[config.mk]
export PLATFORM = ihp-sg13g2
export DESIGN_NAME = mem_port_arbiter
export DESIGN_NICKNAME = d
export VERILOG_FILES = /design/src/rtl/mem_port_arbiter.sv
export SDC_FILE = /design/constraint.sdc
export NUM_CORES = 1
export LEC_CHECK = 0
export BUFFER_PORTS_ARGS = -buffer_cell sg13g2_buf_2
export CAP_MARGIN = 40
export CORE_MARGIN = 22
export CORE_UTILIZATION = 47
export CTS_CLUSTER_DIAMETER = 80
export DETAILED_ROUTE_END_ITERATION = 10
export HOLD_SLACK_MARGIN = 0.03
export PLACE_DENSITY = 0.82
export SKIP_CTS_REPAIR_TIMING = 1
export SLEW_MARGIN = 40
export SYNTH_ARGS = -nofsm -noshare
export SYNTH_HDL_FRONTEND = slang
export SYNTH_SLANG_ARGS = --single-unit
[constraint.sdc]
create_clock -name clk -period 1.43 [get_ports clk]
set_input_delay 0.429 -clock clk [delete_from_list [all_inputs] [get_ports clk]]
set_output_delay 0.429 -clock clk [all_outputs]
set_load 0.05 [all_outputs]
[src/rtl/mem_port_arbiter.sv]
// mem_port_arbiter: shares one memory port between the fetch stage (I) and the
// memory stage (D). One access in flight at a time; when both stages want the
// port, the grant alternates so neither starves.
module mem_port_arbiter #(
    parameter int MEM_LAT = 2,
    parameter int AW      = 32,
    parameter int DW      = 32
) (
    input  logic            clk,
    input  logic            rst,
    // fetch stage
    input  logic            if_req,
    input  logic [AW-1:0]   if_addr,
    output logic            if_ready,
    output logic [DW-1:0]   if_rdata,
    // memory stage
    input  logic            d_req,
    input  logic            d_we,
    input  logic [AW-1:0]   d_addr,
    input  logic [DW-1:0]   d_wdata,
    input  logic [DW/8-1:0] d_be,
    output logic            d_ready,
    output logic [DW-1:0]   d_rdata,
    // shared memory port
    output logic            mem_en,
    output logic            mem_we,
    output logic [AW-1:0]   mem_addr,
    output logic [DW-1:0]   mem_wdata,
    output logic [DW/8-1:0] mem_be,
    input  logic [DW-1:0]   mem_rdata,
    // pipeline control
    output logic            stall,
    output logic            busy
);

    localparam int BW = DW / 8;
    // WAIT lasts MEM_LAT-1 cycles: the counter is loaded with MEM_LAT-2 and
    // DONE follows the cycle it reads zero.
    localparam logic [3:0] WAIT_INIT = (MEM_LAT > 1) ? 4'(MEM_LAT - 2) : 4'd0;

    typedef enum logic [1:0] {IDLE, ISSUE, WAIT, DONE} state_t;

    state_t          state, state_nxt;
    logic            last_d, last_d_nxt;   // most recent grant went to D
    logic            gnt_d, gnt_d_nxt;     // owner of the access in flight
    logic [3:0]      cnt, cnt_nxt;
    logic [AW-1:0]   addr_q, addr_nxt;
    logic            we_q, we_nxt;
    logic [DW-1:0]   wdata_q, wdata_nxt;
    logic [BW-1:0]   be_q, be_nxt;
    logic            grant, grant_d;

    // Next-state logic: arbitration in IDLE/DONE, latency sequencing otherwise.
    always_comb begin
        // NOTE: every variable gets a default first so no path leaves it unassigned (no latch).
        state_nxt  = state;
        last_d_nxt = last_d;
        gnt_d_nxt  = gnt_d;
        cnt_nxt    = cnt;
        addr_nxt   = addr_q;
        we_nxt     = we_q;
        wdata_nxt  = wdata_q;
        be_nxt     = be_q;
        grant      = 1'b0;
        grant_d    = 1'b0;

        unique case (state)
            IDLE: begin
                if (if_req || d_req) begin
                    grant   = 1'b1;
                    // D wins a tie only if I was served last.
                    grant_d = d_req && (!if_req || !last_d);
                end
            end
            ISSUE: begin
                if (MEM_LAT == 1) begin
                    state_nxt = DONE;
                end else begin
                    cnt_nxt   = WAIT_INIT;
                    state_nxt = WAIT;
                end
            end
            WAIT: begin
                if (cnt == 4'd0) state_nxt = DONE;
                else             cnt_nxt   = cnt - 4'd1;
            end
            DONE: begin
                // Hand the port straight to the other requester; never re-grant the owner.
                if (gnt_d ? if_req : d_req) begin
                    grant   = 1'b1;
                    grant_d = !gnt_d;
                end else begin
                    state_nxt = IDLE;
                end
            end
            default: state_nxt = IDLE;
        endcase

        if (grant) begin
            state_nxt  = ISSUE;
            gnt_d_nxt  = grant_d;
            last_d_nxt = grant_d;
            if (grant_d) begin
                addr_nxt  = d_addr;
                we_nxt    = d_we;
                wdata_nxt = d_wdata;
                be_nxt    = d_be;
            end else begin
                addr_nxt  = if_addr;
                we_nxt    = 1'b0;
                wdata_nxt = '0;
                be_nxt    = '1;
            end
        end
    end

    // State and payload registers with synchronous reset.
    always_ff @(posedge clk) begin
        // NOTE: sequential state uses non-blocking assignments so all registers update together.
        if (rst) begin
            state   <= IDLE;
            last_d  <= 1'b0;
            gnt_d   <= 1'b0;
            cnt     <= 4'd0;
            addr_q  <= '0;
            we_q    <= 1'b0;
            wdata_q <= '0;
            be_q    <= '0;
        end else begin
            state   <= state_nxt;
            last_d  <= last_d_nxt;
            gnt_d   <= gnt_d_nxt;
            cnt     <= cnt_nxt;
            addr_q  <= addr_nxt;
            we_q    <= we_nxt;
            wdata_q <= wdata_nxt;
            be_q    <= be_nxt;
        end
    end

    assign mem_en    = (state == ISSUE);
    assign mem_we    = mem_en && we_q;
    assign mem_addr  = addr_q;
    assign mem_wdata = wdata_q;
    assign mem_be    = be_q;

    assign if_ready  = (state == DONE) && !gnt_d;
    assign d_ready   = (state == DONE) &&  gnt_d;
    assign if_rdata  = if_ready ? mem_rdata : '0;
    // A store's ready is only a write acknowledge, so it carries no data.
    assign d_rdata   = (d_ready && !we_q) ? mem_rdata : '0;

    assign stall     = (if_req && !if_ready) || (d_req && !d_ready);
    assign busy      = (state != IDLE);

endmodule

# Word level (Yosys, flattened, before mapping)
# Index checks and enable logic that the tools add are counted.
# W data, S select, Z words.
op_classes:
  n_addsub: 1
  mux: 19
  n_eq_ne: 8
  n_reduce_logical: 25
ops:
  columns: ["operator", "count"]
  rows:
  - ["$mux W32", 4]
  - ["$mux W4", 2]
  - ["$pmux W4 S2", 1]
  - ["$logic_and A1 B1 Y1", 7]
  - ["$mux W1", 7]
  - ["$ne A2 B2 Y1 const B", 3]
  - ["$ne A3 B3 Y1 const B", 2]
  - ["$pmux W2 S3", 1]
  - ["$reduce_and A3 Y1", 2]
  - ["$logic_not A1 Y1", 5]
  - ["$eq A2 B2 Y1 const B", 2]
  - ["$logic_not A4 Y1", 1]
  - ["$mux W2", 2]
  - ["$pmux W1 S2", 2]
  - ["$reduce_bool A2 Y1", 2]
  - ["$reduce_bool A4 Y1", 1]
  - ["$sub A4 B1 Y4 const B", 1]
  - ["$logic_or A1 B1 Y1", 3]
  - ["$reduce_bool A3 Y1", 1]
  - ["$eq A2 B1 Y1 const B", 1]
  - ["$logic_not A2 Y1", 1]
  - ["$reduce_and A2 Y1", 1]
  - ["$reduce_or A2 Y1", 1]
word_totals:
  in_bits: 137
  word_cells: 61
  ff_bits: 76
  out_inout_bits: 138

# Logic depth before layout (Yosys ltp)
# Gate-level depths: netlist of run 1.
depth:
  ltp_word: 6
  mapped_depth: 8
  depth_no_buf: 4

# Worst setup path after synthesis of run 1
# No wires, ideal clock.
synth_timing:
  path_kind: "register to output"
  startpoint: "register state[0]"
  endpoint: "output port stall"
  path_stages_with_launch: 7
  t_required_ns: 1.001
  arrival_time_ns: 1.145
  slack_ns: -0.144
  cell_sequence: "dfrbpq_1 > buf_8 > and2_1 > nor2b_1 > buf_2 > buf_2 > o21ai_1"
synth_via:
  elab_chain_len: 5
  elab_cells_between_ends: 8
  cone_classes: "eq/ne (1); reduce/logical (7)"
synth_lines:
  columns: ["element", "line_no", "source"]
  rows:
  - ["start: declaration", "43", "state_t state, state_nxt;"]
  - ["start signal: assignment", "130", "state <= state_nxt;"]
  - ["$eq A2 B2 Y1", "147", "assign if_ready = (state == DONE) && !gnt_d;"]
  - ["$logic_and A1 B1 Y1", "147", null]
  - ["named net if_ready", "14", "output logic if_ready,"]
  - ["$logic_not A1 Y1", "153", "assign stall = (if_req && !if_ready) || (d_req && !d_ready);"]
  - ["$logic_and A1 B1 Y1", "153", null]
  - ["$logic_or A1 B1 Y1", "153", null]
  - ["end: declaration", "32", "output logic stall,"]
# The timed path passes the listed nets, and every way through them passes these cells.

# Final worst setup path of run 1
layout_timing:
  startpoint: "register state[1]"
  endpoint: "output port if_rdata[27]"
layout_via:
  elab_chain_len: 3
layout_lines:
  columns: ["element", "line_no", "source"]
  rows:
  - ["$eq A2 B2 Y1", "147", null]
  - ["$logic_and A1 B1 Y1", "147", null]
  - ["$mux W32", "149", "assign if_rdata = if_ready ? mem_rdata : '0;"]
  - ["end: declaration", "15", "output logic [DW-1:0] if_rdata,"]
# Every way passes these cells.

==> summary.txt, run 1 <==
Run status
  • Status: finished, violations left
  • Failing checks: max-fanout violations, negative setup slack

Clocking
  • Maximum clock path buffer count: 2
  • Htree depth: 4
  • Clock transition at path regs: roughly 40 ps
  • CTS tree: done
  • TritonCTS Sinks: 76
  • Clock Tree Root: buf_4
  • Clk Latency, worst-skew pair: between 300 and 400 ps
  • Number of CTS-inserted buffers: 17

Place
  • IO buf count: 274
  • Placer's final routability congestion estimate: 0.613
  • Placed cell area: about 11000 sq um
  • Post-DP HPWL: slightly above 20 mm

Die
  • Die Wd: 176 um
  • DIE HEIGHT: approximately 180 um
  • FP Rows: 34
  • Core Region: approximately 17000 sq um
  • Tapcell count: 0
  • Initial Util: approximately half
  • Number of I/O pins: 275
  • Die ar.: 31100 sq um

Worst setup path
  • CP endpoint kind: output pin
  • Critical R2R Capture: mem_wdata[3]
  • WP data arrival: around 1300 ps
  • Max incr delay on CP: between 150 and 200 ps
  • R2R depth: 10
  • CP Class: register to output pin
  • CP Max Fanout: 7
  • CP startpoint kind: register
  • Worst path most repeated cell: buf_8
  • RR Startpoint: state[1]
  • CP delay by family, top: buffers and inverters
  • Crit-path cells: buf_2 > and2_1 > nor2b_2 > buf_8 > buf_8 > and2_1 > buf_8
  • CP Capture Point: if_rdata[27]
  • WP buf/inv: 4
  • Crit path required time: 1000 ps
  • Worst setup path start: state[1]
  • Crit path depth: 7
  • Worst reg-to-reg setup slack: 30 ps
  • Crit path max-delay cell type: dfrbpq_1

Flow run
  • Max cap viols: 0

Timing
  • Final worst slack: -244 ps
  • Final Max Slew Viols: 0
  • Total Neg Setup Slack: -13790 ps
  • RSZ-0062 raised after global routing: true
  • Fmax: 597 MHz
  • Setup Skew: around 5.7 ps
  • Pins over their fanout limit: 1
  • Final period util: 117%
  • Slew @ Worst Pin: 253 ps
  • Final Setup Violations: 68
  • Final hold vios: 0
  • Min cycle time layout: about 1700 ps
  • Slew headroom: around nine tenths

Global routing
  • Pin count of the biggest net entering global routing: 17
  • Gr usage total: roughly 10%
  • Grt total ovfl: 0
  • First-pass GRT wire length: ~34 mm
  • Vias in the first global route: roughly 4600
  • Initial antenna violation count: 0

Detailed routing
  • DRC viols: 0
  • Final ANT Viol Nets: 0
  • DRT Wirelength: between 20 and 30 mm
  • Detailed Routing Iterations Pass 1: 4
  • Max Used Layer: Metal4
  • Per-cell routed wire length: just over 30 um
  • DRT iter0 DRCs: 260
  • Metal3 wire length: about 11 mm
  • Via Count: between 4000 and 5000
  • DR WL Metal4: 1.28 mm
  • Metal2 wire length: between 15 and 20 mm
  • Via density: 5.31

Synthesis
  • YS warnings: 1
  • Cell variety after synth: 29
  • Synth top cells by count: and2_1 (99), dfrbpq_1 (76), nor2b_1 (42)
  • FF+latch count, synth: 76
  • Area share of the largest cell type after synthesis: 45.3%
  • Count leader, synth: and2_1
  • Cell count after synthesis: approximately 470
  • Synth Flop Type: dfrbpq_1
  • Biggest area consumer among synthesized cells: dfrbpq_1
  • Main area contributors after synthesis: dfrbpq_1 (45%), and2_1 (11%), nor4_2 (8.5%)
  • Post-synthesis sequential area ratio: 45.3%
  • Syn_area_per_cell: roughly 17 sq um
  • Mapped cell area: 8230 sq um

Min path
  • HP Class: input pin to register

Power and ir drop
  • Share of total power in sequential cells: between 40% and 50%
  • Sw Ratio: 32.3%
  • Overall power: roughly 8.4 mW
  • Clock power frac: between 15 and 20%
  • IR drop worst, VDD: 13.2 mV
  • Switching Power: 2.70 mW
  • Pwr Density: 642 nW/um^2
  • Static Leak: between 300 and 400 nW
  • Combinational power share: 39.2%
  • P_int: approximately 5.7 mW

Final layout
  • Nets: a little over 1000
  • Fraction of layout cells with a size suffix above 1: approximately 46%
  • Final Instance Area: between 10000 and 15000 sq um
  • Final core utilization: between 70% and 80%
  • Diodes inserted: 0
  • Area grow syn2layout: 58.2%
[state kept, by name (all words and copies together), names as in the netlist]
name / count
we_q: 1
mem_addr: 32
state: 2
mem_be: 4
gnt_d: 1
mem_wdata: 32
cnt: 4
[stage by stage]
| stage | cells | worst slack, ps | hold slack [ps] |
|---|---|---|---|
| after CTS | 871 | -372 | 264 |
| after floorplan | 548 | -42.3 | 290 |
| final | 889 | -244 | 282 |
| after global placement | 850 | -20.1 | 310 |
| after detailed placement | 850 | -85.5 | 312 |
| after global routing | 889 | -335 | 253 |
[routing by layer]
layer   vias to the layer above  GRT usage, %
Metal1                     2373             -
Metal2                     2198          25.8
Metal3                      152          15.3
Metal4                        0         0.131
Metal5                        -             0
[how the worst min path moves through the flow]
stage | start | endpoint | slack [ps] | cells past startpoint
6_report | d_wdata[14] | mem_wdata[14] | 280 | 2
5_1_grt | d_wdata[20] | mem_wdata[20] | 250 | 2
4_1_cts | d_wdata[27] | mem_wdata[27] | 260 | 2
3_5_place_dp | mem_addr[4] | mem_addr[4] | 310 | 2
3_3_place_gp | mem_addr[29] | mem_addr[29] | 310 | 2
2_1_floorplan | cnt[3] | cnt[3] | 290 | 2
[layout make-up]
| cell class | count | area (sq um) |
|---|---|---|
| multi-input cells | 314 | 3600 |
| clock buffers | 17 | 392 |
| repair buffers | 363 | 4520 |
| fillers | 708 | 3950 |
| inverters | 39 | 212 |
| tie cells | 76 | 552 |
| clock inverters | 4 | 21.8 |
| flip-flops and latches | 76 | 3720 |
[power by group through the flow]
stage / combinational, mW / clock [mW] / sequential, mW
finish: 3.28 / 1.44 / 3.64
global route: 3.46 / 1.54 / 3.67
CTS: 2.85 / 1.46 / 3.64
detailed placement: 2.84 / 0 / 3.67
global placement: 2.77 / 0 / 3.65
floorplan: 1.56 / 0 / 4.33
[layout by cell type, fill, tap and decap left out, drive strengths merged, types with 2 or more instances in the layout]
master,count
a21o,34
a21oi,8
a22oi,4
and2,99
and4,32
buf,380
dfrbpq,76
inv,43
nand2,2
nand2b,5
nand3b,2
nor2,40
nor2b,42
nor4,35
o21ai,2
or2,3
tiehi,76
[cell families after synthesis]
logic type	synth area share (%)
xor gates and xnor gates	0.176
DFF	45.3
buffers and inverters	11.7
muxes	0.221
and+or+nand+nor	35.5
other	0.0882
AOI/OAI and AO/OA	7.06
(Power assumes the default switching activity.)
==> run 2, diff against run 1 <==
--- a/config.mk
+++ b/config.mk
@@ -13,6 +13,7 @@
 export DETAILED_ROUTE_END_ITERATION = 10
 export HOLD_SLACK_MARGIN = 0.03
 export PLACE_DENSITY = 0.82
+export SETUP_SLACK_MARGIN = 0.02
 export SKIP_CTS_REPAIR_TIMING = 1
 export SLEW_MARGIN = 40
 export SYNTH_ARGS = -nofsm -noshare
==> summary.txt, run 2 (synthesis results as in run 1) <==
Run status
  • Status: finished, violations left
  • Failing checks: max-fanout violations, negative setup slack

Die
  • DIE HEIGHT: 176 um (unchanged)
  • FP Rows: 34 (unchanged)
  • Number of I/O pins: 275 (unchanged)
  • Die ar.: 31100 sq um (unchanged)
  • Core Region: 17000 sq um (unchanged)
  • Die Wd: 176 um (unchanged)
  • Initial Util: 48.5% (unchanged)
  • Tapcell count: 0 (unchanged)

Final layout
  • Nets: 1023 (-0.098%)
  • Post-Layout Cell Count: 899 (+1.1%)
  • Fraction of layout cells with a size suffix above 1: 44.0% (-1.5 points)
  • Most frequent cells in the layout: buf_2 (219), buf_8 (96), tiehi (76)
  • Final Instance Area: 13200 sq um (+1.4%)
  • FF/Latch Area: 3730 sq um (about the same)
  • Footprint of the multi-input gates: 3600 sq um (unchanged)
  • Area grow syn2layout: 60.4%
  • Commonest non-fill, non-tap cell in the layout: buf_2
  • Fillers: 687 (-3.0%)
  • Diodes inserted: 0 (unchanged)

Worst setup path
  • Crit path max-delay cell type: dfrbpq_2
  • Worst reg-to-reg setup slack: -30 ps (-60 ps)
  • Max incr delay on CP: 200 ps (about the same)
  • Crit-path cells: and3_2 > nor2b_2 > buf_8 > buf_16 > buf_16 > and2_2 > buf_8
  • WP data arrival: 1240 ps (about the same)
  • CP endpoint kind: output pin
  • CP Class: register to output pin
  • Crit path required time: 1000 ps (about the same)
  • CP Max Fanout: 7 (unchanged)
  • RR Startpoint: state[1]
  • CP startpoint kind: register
  • Critical R2R Capture: mem_addr[29]
  • R2R depth: 8 (-2)

Timing
  • Slew headroom: 90.0% (about the same)
  • Fmax: 601 MHz (+0.59%)
  • RSZ-0062 raised after global routing: true
  • Min cycle time layout: 1660 ps (-9.85 ps)
  • Setup Skew: 4.44 ps (-1.29 ps)
  • Total Neg Setup Slack: -11510 ps (+2270 ps)
  • Final hold vios: 0 (unchanged)
  • Slew @ Worst Pin: 251 ps (-1.92 ps)
  • Hold WS: 286 ps (+3.81 ps)
  • Final Max Slew Viols: 0 (unchanged)
  • Final period util: 116% (-0.69 points)
  • Final Setup Violations: 67 (-1.5%)
  • Final worst slack: -234 ps (+9.85 ps)
  • Pins over their fanout limit: 1 (unchanged)

Clocking
  • Number of CTS-inserted buffers: 17 (unchanged)
  • Maximum clock path buffer count: 2 (unchanged)
  • Htree depth: 4 (unchanged)
  • TritonCTS Sinks: 76 (unchanged)
  • Clock transition at path regs: 30 ps (about the same)
  • CTS tree: done
  • Clock Tree Root: buf_4
  • Clk Latency, worst-skew pair: 330 ps (about the same)

Place
  • Pre-CTS setup slack: -65.4 ps (+20.1 ps)
  • Placer's final routability congestion estimate: 0.628 (+2.5%)
  • Post-DP HPWL: 20.4 mm (+0.21%)
  • IO buf count: 274 (unchanged)
  • Placed cell area: 11300 sq um (+1.2%)
  • Placed insts: 852 (+0.24%)

Min path
  • Hold path start: d_wdata[16]
  • HP Class: input pin to register
  • Hold Path Stages: 2 (unchanged)
  • Hold Path Sink: mem_wdata[16]

Global routing
  • Vias in the first global route: 4647 (+0.17%)
  • Gr usage total: 9.86% (-0.13 points)
  • Initial antenna violation count: 0 (unchanged)
  • First-pass GRT wire length: 34.1 mm (-0.92%)
  • Grt total ovfl: 0 (unchanged)
  • Pin count of the biggest net entering global routing: 17 (unchanged)

Flow run
  • Max cap viols: 0 (unchanged)

Detailed routing
  • Per-cell routed wire length: 30.5 um (-2.2%)
  • Via Count: 4743 (+0.42%)
  • Detailed Routing Iterations Pass 1: 5 (+1)
  • DRT Wirelength: 27.4 mm (-1.1%)
  • DRT iter0 DRCs: 244 (-6.2%)
  • Via density: 5.28 (-0.69%)
  • Final ANT Viol Nets: 0 (unchanged)
  • DRC viols: 0 (unchanged)

Power and ir drop
  • IR drop worst, VDD: 10.3 mV (-22%)
  • Pwr Density: 638 nW/um^2 (-0.64%)
  • Static Leak: 382 nW (-0.78%)
==> run 2: cell count changes in the layout (fill, tap and decap cells not counted), sizes merged <==
cell  before  now
buf      380  390
==> run 2: through the flow <==
step,total power [mW],util [%]
floorplan,5.89,-
global placement,6.52,66.7
detailed placement,6.60,66.7
CTS,8.15,69.6
global route,8.73,77.8
finish,8.42,77.8
==> run 2: layer usage <==
metal	vias to the layer above	part of all wire, %	global-route usage (%)	wire length, um
Metal1	2385	-	-	-
Metal2	2179	56	25.3	15400
Metal3	179	39	15.3	10800
Metal4	0	4.2	0	1140
Metal5	-	0	0	0
==> run 2: worst max path at each step <==
stage,endpoint,start,slack (ps),cells past startpoint
2_1_floorplan,stall,state[0],-40,6
6_report,d_rdata[10],state[1],-230,7
3_5_place_dp,mem_wdata[18],d_req,-70,7
4_1_cts,if_rdata[20],state[1],-360,6
3_3_place_gp,mem_wdata[16],d_req,-7,7
5_1_grt,if_rdata[26],state[0],-310,6
==> run 2: where the power goes <==
| part | switching, mW | internal, mW |
|---|---|---|
| sequential | 0.157 | 3.49 |
| clock | 0.612 | 0.937 |
| combinational | 1.94 | 1.27 |
==> run 2: area by class of cell <==
cell class              count  share of cell area [%]
repair buffers            362                    35.0
flip-flops and latches     76                    28.2
multi-input cells         314                    27.3
tie cells                  76                    4.18
clock buffers              28                    3.58
inverters                  39                    1.61
clock inverters             4                   0.165
==> run 2: critical path: cells and delay by family (launching register included) <==
family | cells | cell delay, ps
buf+inv | 4 | 330
simple gates | 3 | 390
flops | 1 | 200
